[config.mk]
export PLATFORM = ihp-sg13g2
export DESIGN_NAME = instr_fetch
export DESIGN_NICKNAME = d
export VERILOG_FILES = /design/src/rtl/fetch_pkg.sv /design/src/rtl/pc_counter.sv /design/src/rtl/instr_fetch.sv
export SDC_FILE = /design/constraint.sdc
export NUM_CORES = 1
export LEC_CHECK = 0
export BUFFER_PORTS_ARGS = -buffer_cell sg13g2_buf_2
export CELL_PAD_IN_SITES_DETAIL_PLACEMENT = 1
export CELL_PAD_IN_SITES_GLOBAL_PLACEMENT = 2
export CORE_AREA = 18 18 102 105
export CTS_CLUSTER_DIAMETER = 100
export CTS_CLUSTER_SIZE = 4
export DETAILED_ROUTE_END_ITERATION = 8
export DIE_AREA = 0 0 120 123
export HOLD_SLACK_MARGIN = 0.15
export MAX_ROUTING_LAYER = Metal4
export PLACE_DENSITY = 0.81
export SYNTH_ARGS = -nofsm -noshare
export SYNTH_HDL_FRONTEND = slang
export SYNTH_SLANG_ARGS = --single-unit
[constraint.sdc]
create_clock -name clk -period 2 [get_ports clk]
set_input_delay 0.3 -clock clk [delete_from_list [all_inputs] [get_ports clk]]
set_output_delay 0.3 -clock clk [all_outputs]
set_load 0.02 [all_outputs]
[src/rtl/fetch_pkg.sv]
// Shared types and constants for the UAZ instruction fetch stage.
package fetch_pkg;

  localparam int unsigned INSTR_W = 9;
  localparam logic [INSTR_W-1:0] HALT_WORD = 9'h1FF;

  typedef enum logic [1:0] {
    FETCH,
    HOLD,
    HALT
  } state_t;

endpackage

[src/rtl/pc_counter.sv]
// Program counter register: synchronous reset, branch load, modulo-2^ADDR_W increment.
module pc_counter #(
  parameter int unsigned       ADDR_W   = 8,
  parameter logic [ADDR_W-1:0] RESET_PC = '0
) (
  input  logic              clk,
  input  logic              rst,
  input  logic              inc,
  input  logic              load,
  input  logic [ADDR_W-1:0] target,
  output logic [ADDR_W-1:0] pc
);

  // Load wins over increment so a redirect suppresses the step of a coincident fetch.
  always_ff @(posedge clk) begin
    if (rst) begin
      pc <= RESET_PC;
    end else if (load) begin
      pc <= target;
    end else if (inc) begin
      pc <= pc + 1'b1;
    end
  end

endmodule

[src/rtl/instr_fetch.sv]
// UAZ instruction fetch stage: pc, memory handshake, instruction register for decode.
// Optional halt-on-9'h1FF behaviour is enabled by defining FETCH_HALT_EN.
module instr_fetch #(
  parameter int unsigned       ADDR_W   = 8,
  parameter int unsigned       INSTR_W  = 9,
  parameter logic [ADDR_W-1:0] RESET_PC = '0
) (
  input  logic               clk,
  input  logic               rst,
  output logic               imem_req,
  output logic [ADDR_W-1:0]  imem_addr,
  input  logic               imem_ack,
  input  logic [INSTR_W-1:0] imem_rdata,
  input  logic               stall,
  input  logic               branch_en,
  input  logic [ADDR_W-1:0]  branch_target,
  output logic [INSTR_W-1:0] Instruction,
  output logic               instr_valid,
  output logic [ADDR_W-1:0]  pc,
  output logic               halted
);

  import fetch_pkg::*;

  state_t state, state_next;
  logic   pc_inc;
  logic   pc_load;
  logic   capture;

  pc_counter #(
    .ADDR_W   (ADDR_W),
    .RESET_PC (RESET_PC)
  ) u_pc_counter (
    .clk    (clk),
    .rst    (rst),
    .inc    (pc_inc),
    .load   (pc_load),
    .target (branch_target),
    .pc     (pc)
  );

  always_ff @(posedge clk) begin
    if (rst) begin
      state <= FETCH;
    end else begin
      state <= state_next;
    end
  end

  always_comb begin
    state_next = state;
    pc_inc     = 1'b0;
    pc_load    = 1'b0;
    capture    = 1'b0;
    unique case (state)
      FETCH: begin
        if (branch_en) begin
          pc_load = 1'b1;
        end else if (imem_ack) begin
          capture    = 1'b1;
          pc_inc     = 1'b1;
          state_next = HOLD;
`ifdef FETCH_HALT_EN
          if (imem_rdata == HALT_WORD) begin
            state_next = HALT;
          end
`endif
        end
      end
      HOLD: begin
        if (branch_en) begin
          pc_load    = 1'b1;
          state_next = FETCH;
        end else if (!stall) begin
          state_next = FETCH;
        end
      end
`ifdef FETCH_HALT_EN
      HALT: begin
        if (branch_en) begin
          pc_load    = 1'b1;
          state_next = FETCH;
        end
      end
`endif
      default: state_next = FETCH;
    endcase
  end

  // Capture is gated by branch_en above, so a word acked alongside a redirect is dropped.
  always_ff @(posedge clk) begin
    if (rst) begin
      Instruction <= '0;
    end else if (capture) begin
      Instruction <= imem_rdata;
    end
  end

  // instr_valid is a decode of the registered state: HOLD is exactly "word presented".
  assign instr_valid = (state == HOLD);
  assign imem_req    = (state == FETCH) && !rst;
  assign imem_addr   = pc;

`ifdef FETCH_HALT_EN
  assign halted = (state == HALT);
`else
  assign halted = 1'b0;
`endif

endmodule

==> results.toml, run 1 <==
[outcome]
status = "finished, final reports clean"

[placed_design]
place_area_um2 = 2195
hpwlAfterDp_um = 3468
port_buffers = 48
place_congestion = 0.5999

[critical_path]
endpoint_kind = "register"
criticalPathCategory = "reg -> reg"
regToRegSetupSlack_ns = 1.02
crit_path_max_incr_delay_ns = 0.23
reg2reg_depth = 5
cp.required_ns = 2.06
reg2reg_from = "state[0]$_SDFFE_PP0P_"
path_delay_family = "simple AND/OR/NAND/NOR gates"
worstPathArrival_ns = 1.04
cp_cell_sequence = "nand2b_2 > nor2_2 > buf_1 > nand2_1 > a21oi_1"
rr_endpoint = "Instruction[3]$_SDFFE_PP0P_"
crit_buf_inv = 1
cpMaxStageDelayCell = "dfrbpq_1"
path_max_fanout = 7
crit_path_start_kind = "register"

[floorplan]
row_count = 22
io_pins = 50
die_y_um = 123
core_um2 = 6946
tap_cells = 0
dieArea_um2 = 14760
start_util_pct = 24.32
die_w_um = 120

[job]
max_cap_viol_count = 0

[routing]
wl_metal2_um = 2718
dr_total_vias = 843
drt_pass1_iterations = 6
drtIter0Drc = 48
dr_wl_metal3_um = 1419
route.metal4.wl_um = 38
drc = 0
postRouteAntennaNets = 0
wl_per_cell_um = 24.14
wl_um = 4176
via_per_inst = 4.873

[grt]
grt_pass1_wl_um = 6292
grt_pass1_vias = 896
grtUsageTotal_pct = 5.580
grt_max_degree = 9
overflow = 0
antenna_found_initial = 0

[min_path]
hp-class = "in -> reg"
hold_depth = 2
hp-start = "branch_en"
holdPathEnd = "state[0]$_SDFFE_PP0P_"

[clock_network]
cts_resized = 0
cts_tree = "built"
cts-root-buf = "buf_4"
cts_buffers = 5
htreeDepth = 2
hold_buffers = 0
cts_sinks = 18
clockBufferDepth = 2
post-cts-setup-buffer-count = 0
clock_latency_ns = 0.19
clk_pin_slew_worst_paths_ns = 0.04

[synthesis]
syn_area_per_cell_um2 = 15.64
ys_warn_count = 1
ys_types = 23
synth_cells = 108
seq_area_frac_synth_pct = 52.20
netlist_area_um2 = 1689
ys_ff_latch = 18

[sta]
hold_slack_ns = 0.2782
slew_headroom_pct = 92.96
tightest_slew_ns = 0.1766
finalCriticalPeriod_ns = 0.9780
drv_fanout = 0
period_share_pct = 48.90
setup-tns-final_ns = 0
rsz0062_at_grt = "false"
fin_skew_ns = 0.004232
fmax_mhz = 1023
finalMaxSlewViolations = 0
hold_violations = 0
finalSetupViolations = 0

[power_and_ir_drop]
pwr-share-comb_pct = 12.4
ir_worst_vdd_mv = 1.654
p_seq_share_pct = 64.7
p_leak_nw = 284.8
switching_share_pct = 20.03
p_sw_mw = 0.1617
internal-power_mw = 0.6451
clkPwrFrac_pct = 22.9
p_per_area_nw_per_um2 = 354.1

[final_layout]
nets = 195
fillers = 521
num_antenna_cells = 0
stdcell_area_um2 = 2279
area_growth_syn_to_layout_pct = 34.91
drive_above_1_share_pct = 32.95
-- kinds of logic (layout without fill, tap and decap cells) --
logic type      Yosys count  count (layout)  synth area share (%)
xor+xnor                  7               7                 6.015
buf+inv                  15              63                 6.122
other cells               2              19                0.8593
flops                    18              18                 52.20
compound gates           27              27                 14.50
simple gates             39              39                 20.30
-- synthesized netlist by cell type (all sizes together) --
library cell  instances  area [µm²]
a21oi                18       163.3
and2                  1       9.072
and3                  2       25.40
and4                  1       14.52
buf                  11       81.65
dfrbpq               18       881.8
inv                   4       21.77
nand2                24       177.8
nand2b                1       14.52
nand3b                1       12.70
nand4                 2       21.77
nor2                  3       25.40
nor2b                 1       12.70
nor3                  2       18.14
nor4                  1       10.89
o21ai                 9       81.65
tiehi                 1       7.258
tielo                 1       7.258
xnor2                 5       72.58
xor2                  2       29.03
-- through the flow --
stage | util (%) | setup WS [ns] | cells | total power [mW]
2_1_floorplan | - | 1.097 | 125 | 0.5815
3_3_place_gp | 31.61 | 0.9547 | 166 | 0.6279
3_5_place_dp | 31.61 | 0.9283 | 166 | 0.6292
4_1_cts | 32.81 | 1.012 | 173 | 0.8172
5_1_grt | 32.81 | 0.9233 | 173 | 0.8448
6_report | 32.81 | 1.022 | 173 | 0.8071
-- worst max path at each step --
stage | to | slack [ns] | cells past startpoint | startpoint
2_1_floorplan | u_pc_counter.pc[3]$_SDFFE_PP0P_ | 1.10 | 4 | imem_ack
3_3_place_gp | u_pc_counter.pc[3]$_SDFFE_PP0P_ | 0.95 | 5 | imem_ack
3_5_place_dp | Instruction[2]$_SDFFE_PP0P_ | 0.93 | 6 | imem_ack
4_1_cts | Instruction[3]$_SDFFE_PP0P_ | 1.01 | 5 | state[0]$_SDFFE_PP0P_
5_1_grt | Instruction[4]$_SDFFE_PP0P_ | 0.92 | 5 | state[0]$_SDFFE_PP0P_
6_report | Instruction[3]$_SDFFE_PP0P_ | 1.02 | 5 | state[0]$_SDFFE_PP0P_
-- power groups by stage --
stage	clock network, mW	registers, mW	logic (mW)
6_report	0.185	0.522	0.100
5_1_grt	0.210	0.524	0.111
4_1_cts	0.194	0.522	0.102
3_5_place_dp	0	0.528	0.101
3_3_place_gp	0	0.527	0.100
2_1_floorplan	0	0.536	0.0459
-- worst reg2reg max path, delay by kind of cell (launching register included) --
family / cells / stage delay, ns
and+or+nand+nor: 3 / 0.36
DFF: 1 / 0.23
buffers and inverters: 1 / 0.18
AOI/OAI and AO/OA: 1 / 0.08
-- metal layers --
metal / vias up / GRT usage [%] / part of all wire (%)
Metal5: - / - / 0
Metal4: 0 / 0 / 0.91
Metal3: 12 / 5.286 / 34
Metal2: 356 / 11.53 / 65
Metal1: 475 / - / -
-- cell type report --
type | count | area, µm² | share of cell area (%)
clock buffers | 5 | 72.58 | 3.185
clock inverters | 2 | 10.89 | 0.4777
inverters | 4 | 21.77 | 0.9554
multi-input cells | 73 | 689.5 | 30.25
flip-flops and latches | 18 | 881.8 | 38.69
tie cells | 19 | 137.9 | 6.051
repair buffers | 52 | 464.5 | 20.38
-- sequential cells by signal (all words and copies together), names as in the netlist --
signal           count
u_pc_counter.pc      8
Instruction          9
state                1
-- cell usage in the layout (no fill, tap or decap) --
cell type,n
buf_1,4
xnor2_1,5
nor4_1,1
nand3b_1,1
nor2b_2,1
nand2b_2,1
buf_2,48
nand4_1,2
tielo,1
and4_1,1
dfrbpq_1,18
and2_1,1
nand2_1,23
nor3_1,2
a21oi_1,18
buf_4,5
nor2_2,1
xor2_1,2
nand2_2,1
and3_1,2
o21ai_1,9
inv_1,6
tiehi,18
nor2_1,2
Power figures use the tool's default switching activity.
==> run 2: changes to the inputs <==
- ABC_AREA: unset -> 1
- CORE_AREA: 18 18 102 105 -> 18 18 101 104
- DIE_AREA: 0 0 120 123 -> 0 0 119 122
- PLACE_DENSITY: 0.81 -> 0.83
- clock period: 2 -> 0.96 ns (I/O delays scaled with it)
==> run 2 against run 1 <==
Effect of this change:
- clock power up 100%
- clock-buffer cell count unchanged
- final cell count increased by 5.8%
- maximum frequency grew 6.1%
- sequential power up 110%
==> results.toml, run 2 <==
[outcome]
status = "finished, final reports clean"

[grt]
grt_pass1_vias = 1003
grt_pass1_wl_um = 6645
grtUsageTotal_pct = 6.047
antenna_found_initial = 0
overflow = 0
grt_max_degree = 9

[synthesis]
synth_simple_gate_area_share_pct = 14.02
yosys.area.top_type = "dfrbpq_1"
syn_area_per_cell_um2 = 15.04
ys_ff_latch = 18
synth_top_area_share_pct = 52.83
synthMuxAreaShare_pct = 0
synth_xor_area_share_pct = 0.8697
synth_comb_area_leader = "compound AO/OA/AOI/OAI gates"
synthTopCellsByCount = "a21oi_1, dfrbpq_1, inv_1"
netlist_area_um2 = 1669
yosys-top-cells-area = "dfrbpq_1, a21oi_1, inv_1, o21ai_1, a22oi_1"
synth_flop_cell = "dfrbpq_1"
synth_cells = 111
ys_types = 21
ys_warn_count = 1
seq_area_frac_synth_pct = 52.83
synth_compound_area_share_pct = 20.10

[sta]
finalCriticalPeriod_ns = 0.9216
slew_headroom_pct = 93.39
fin_skew_ns = 0.002248
drv_fanout = 0
rsz0062_at_grt = "true"
layout_setup_ws_ns = 0.03836
finalMaxSlewViolations = 0
tightest_slew_ns = 0.1656
finalSetupViolations = 0
fmax_mhz = 1085
hold_violations = 0
period_share_pct = 96.00

[routing]
drt_pass1_iterations = 4
drtIter0Drc = 32
dr_total_vias = 884
via_per_inst = 4.831
wl_um = 4299
postRouteAntennaNets = 0
drc = 0
wl_per_cell_um = 23.49

[clock_network]
clk_pin_slew_worst_paths_ns = 0.04
clock_latency_ns = 0.18
cts_tree = "built"
clockBufferDepth = 2
cts-root-buf = "buf_4"
post-cts-setup-buffer-count = 0
cts_buffers = 5
cts_sinks = 18
htreeDepth = 2

[final_layout]
multi_input_area_um2 = 591.5
nets = 205
drive_above_1_share_pct = 36.07
area_growth_syn_to_layout_pct = 41.74
layout_common_cells = "buf_2, tiehi, a21oi_1, inv_1, dfrbpq_1"
largest_register_ffs = 9
fillers = 529
num_antenna_cells = 0
reg.largest.list = "Instruction (9), u_pc_counter.pc (8), state (1)"
final_common_cell = "buf_2"
regArea_um2 = 890.9
largest_register = "Instruction"

[min_path]
holdPathEnd = "Instruction[2]$_SDFFE_PP0P_"
hp-class = "in -> reg"
hp-start = "imem_rdata[2]"
hold_depth = 3

[floorplan]
die_y_um = 122
io_pins = 50
start_util_pct = 24.31
row_count = 22
dieArea_um2 = 14520
tap_cells = 0
core_um2 = 6866
die_w_um = 119

[placed_design]
hpwlAfterDp_um = 3667
dpl_worst_slack_ns = -0.007089
port_buffers = 48
place_congestion = 0.6813

[critical_path]
rr_endpoint = "u_pc_counter.pc[7]$_SDFFE_PP0P_"
path_max_fanout = 4
reg2reg_depth = 6
cp.required_ns = 1.02
crit_path_start_kind = "register"
reg2reg_from = "u_pc_counter.pc[1]$_SDFFE_PP0P_"
worstPathArrival_ns = 0.98
regToRegSetupSlack_ns = 0.04
endpoint_kind = "register"
criticalPathCategory = "reg -> reg"

[power_and_ir_drop]
power_mw = 1.704
ir_worst_vdd_mv = 5.043
p_leak_nw = 273.5
p_per_area_nw_per_um2 = 720.3

[job]
max_cap_viol_count = 0
==> run 2: timing repair <==
item,CTS,global route
endpoints found under the hold margin,1,0
resized for setup,0,7
setup endpoints to repair,0,11
hold buffers,2,0
==> run 2: cells by family (layout without fill, tap and decap cells) <==
family	after synthesis	after routing
AOI/OAI and AO/OA	35	35
xor gates and xnor gates	1	1
buffers and inverters	29	84
DFF	18	18
other	2	19
and+or+nand+nor	26	26
==> run 2: worst max-delay path by stage <==
stage / from / endpoint / slack, ns / cells after the start
6_report: u_pc_counter.pc[1]$_SDFFE_PP0P_ / u_pc_counter.pc[7]$_SDFFE_PP0P_ / 0.04 / 6
3_3_place_gp: imem_ack / Instruction[6]$_SDFFE_PP0P_ / 0.06 / 7
3_5_place_dp: imem_ack / Instruction[4]$_SDFFE_PP0P_ / -0.007 / 7
5_1_grt: u_pc_counter.pc[2]$_SDFFE_PP0P_ / u_pc_counter.pc[6]$_SDFFE_PP0P_ / -0.03 / 6
4_1_cts: state[0]$_SDFFE_PP0P_ / Instruction[4]$_SDFFE_PP0P_ / 0.03 / 6
2_1_floorplan: u_pc_counter.pc[2]$_SDFFE_PP0P_ / u_pc_counter.pc[7]$_SDFFE_PP0P_ / 0.01 / 6
==> run 2: critical path, cell delays in order, from the launching register on <==
cell and delay, ns:
dfrbpq_2 0.19, nand3_1 0.11, nor3_2 0.15, nand3_1 0.14, nand2b_2 0.05, nand3_1 0.07, a21oi_1 0.08
==> run 2: routing by layer <==
layer	global-route usage, %	share of wire, %	vias up	wire length, µm
Metal2	10.53	53	373	2281
Metal5	-	0	-	0
Metal4	0	0.65	0	28
Metal1	-	-	503	-
Metal3	7.184	46	8	1989
==> run 2: metrics by stage <==
| stage | cell area (µm²) | TNS, ns | cells | hold WS, ns | utilization, % |
|---|---|---|---|---|---|
| floorplan | 1796 | 0 | 128 | 0.2651 | - |
| global placement | 2221 | 0 | 174 | 0.2754 | 32.35 |
| detailed placement | 2221 | -0.009410 | 174 | 0.2849 | 32.35 |
| CTS | 2337 | 0 | 183 | 0.1551 | 34.04 |
| global route | 2366 | -0.05640 | 183 | 0.1612 | 34.46 |
| finish | 2366 | 0 | 183 | 0.1623 | 34.46 |
==> run 2: cell type report <==
class	instances	share of cell area (%)
timing repair buffer	61	24.23
multi-input combinational	62	25.00
clock inverter	2	0.4601
inverter	16	3.758
tie	19	5.828
sequential	18	37.65
clock buffer	5	3.067
==> run 2: power breakdown <==
group	switching, mW	internal, mW
combinational	0.138	0.101
clock	0.175	0.197
sequential	0.0206	1.07
==> run 3: changes to the inputs <==
- ABC_AREA: 1 -> unset
- CORE_AREA: 18 18 101 104 -> 18 18 102 105
- DIE_AREA: 0 0 119 122 -> 0 0 120 123
- PLACE_DENSITY: 0.83 -> 0.76
==> run 3 against run 2 <==
Effect of this change:
- core utilization increased by 2.8 points
- die area is 1.7% higher
- critical path depth down 2
- global-route usage is 0.14 points higher
- routed wire length rose by 8.1%
- power up 1.0%
- critical endpoint is now u_pc_counter.pc[6]$_SDFFE_PP0P_
- highest routed layer unchanged
==> results.toml, run 3 (synthesized netlist as in run 1, its figures left out) <==
[final_layout]
largest_register_ffs = 9
nets = 218
num_antenna_cells = 0
layout_common_cells = "buf_2, nand2_1, tiehi, a21oi_1, dfrbpq_1"
area_growth_syn_to_layout_pct = 53.06
reg.largest.list = "Instruction (9), u_pc_counter.pc (8), state (1)"
fillers = 528
largest_register = "Instruction"
utilization_pct = 37.23
final_common_cell = "buf_2"
drive_above_1_share_pct = 31.12

[placed_design]
dpl_worst_slack_ns = 0.03338
hpwlAfterDp_um = 3686
port_buffers = 48
place_congestion = 0.6058

[outcome]
status = "finished, final reports clean"

[routing]
dr_total_vias = 965
wl_per_cell_um = 23.70
via_per_inst = 4.923
drt_pass1_iterations = 4
drc = 0
wl_um = 4646
postRouteAntennaNets = 0
drtIter0Drc = 35

[power_and_ir_drop]
p_leak_nw = 264.5
p_sw_mw = 0.3394
pwr-share-comb_pct = 15.4
switching_share_pct = 19.72
p_seq_share_pct = 62.8
clkPwrFrac_pct = 21.9
internal-power_mw = 1.382
p_per_area_nw_per_um2 = 665.9
power_mw = 1.722
ir_worst_vdd_mv = 3.341

[grt]
overflow = 0
grt_pass1_wl_um = 7178
grt_max_degree = 9
grt_pass1_vias = 1079
antenna_found_initial = 0
grtUsageTotal_pct = 6.189

[min_path]
hp-class = "in -> reg"

[sta]
finalMaxSlewViolations = 0
setup-tns-final_ns = 0
finalCriticalPeriod_ns = 0.8800
layout_setup_ws_ns = 0.08002
hold_violations = 0
period_share_pct = 91.66
fmax_mhz = 1136
finalSetupViolations = 0
fin_skew_ns = 0.003998
tightest_slew_ns = 0.1646
drv_fanout = 0
hold_slack_ns = 0.1561
slew_headroom_pct = 93.44
rsz0062_at_grt = "true"

[clock_network]
htreeDepth = 2
cts_buffers = 5
cts-root-buf = "buf_4"
clock_latency_ns = 0.19
clk_pin_slew_worst_paths_ns = 0.04
cts_tree = "built"
cts_sinks = 18
clockBufferDepth = 2

[floorplan]
row_count = 22
tap_cells = 0
start_util_pct = 24.32
die_y_um = 123
io_pins = 50
core_um2 = 6946
die_w_um = 120
dieArea_um2 = 14760

[critical_path]
path_max_fanout = 6
criticalPathCategory = "reg -> reg"
cp.required_ns = 1.02
worstPathArrival_ns = 0.94
endpoint_kind = "register"
crit_path_start_kind = "register"

[job]
max_cap_viol_count = 0
-- run 3: layout make-up --
class	instances	area (µm²)	area share, %
Sequential cell	18	883.6	34.18
Multi-Input combinational cell	73	700.4	27.09
Clock buffer	5	72.58	2.807
Timing Repair Buffer	75	758.4	29.33
Tie cell	19	137.9	5.333
Clock inverter	2	10.89	0.4211
Inverter	4	21.77	0.8421
-- run 3: final timing paths --
kind	from	end	slack [ns]	depth (start not counted)
max	u_pc_counter.pc[2]$_SDFFE_PP0P_	u_pc_counter.pc[6]$_SDFFE_PP0P_	0.08	4
min	branch_target[4]	u_pc_counter.pc[4]$_SDFFE_PP0P_	0.16	3
max reg2reg	u_pc_counter.pc[2]$_SDFFE_PP0P_	u_pc_counter.pc[6]$_SDFFE_PP0P_	0.08	4
min reg2reg	Instruction[6]$_SDFFE_PP0P_	Instruction[6]$_SDFFE_PP0P_	0.30	2
-- run 3: power by group through the flow --
stage / Combinational, mW / Sequential [mW] / Clock (mW)
final: 0.265 / 1.08 / 0.376
after global routing: 0.291 / 1.08 / 0.425
after CTS: 0.266 / 1.08 / 0.391
after detailed placement: 0.235 / 1.09 / 0
after global placement: 0.232 / 1.09 / 0
after floorplan: 0.0956 / 1.12 / 0
-- run 3: metrics by stage --
stage               instances  cell area (µm²)
floorplan                 125             1813
global placement          175             2279
detailed placement        175             2279
CTS                       194             2558
global route              196             2586
finish                    196             2586
-- run 3: what timing repair did --
item | in CTS | in global routing
endpoints found under the setup margin | 0 | 2
setup buffers | 0 | 2
endpoints found under the hold margin | 12 | 0
hold buffers | 12 | 0
gates resized for setup | 0 | 2
-- run 3: layer usage --
metal / GRT usage [%] / routed length, µm / vias up
Metal3: 6.073 / 1746 / 3
Metal1: - / - / 527
Metal2: 12.52 / 2896 / 435
Metal5: - / 0 / -
Metal4: 0 / 3 / 0
-- run 3: worst max-delay path, stage by stage, from the launching register on --
cell      delay [ns]
dfrbpq_2        0.21
and4_1          0.18
nand4_1         0.14
xor2_1          0.13
a21oi_1         0.08
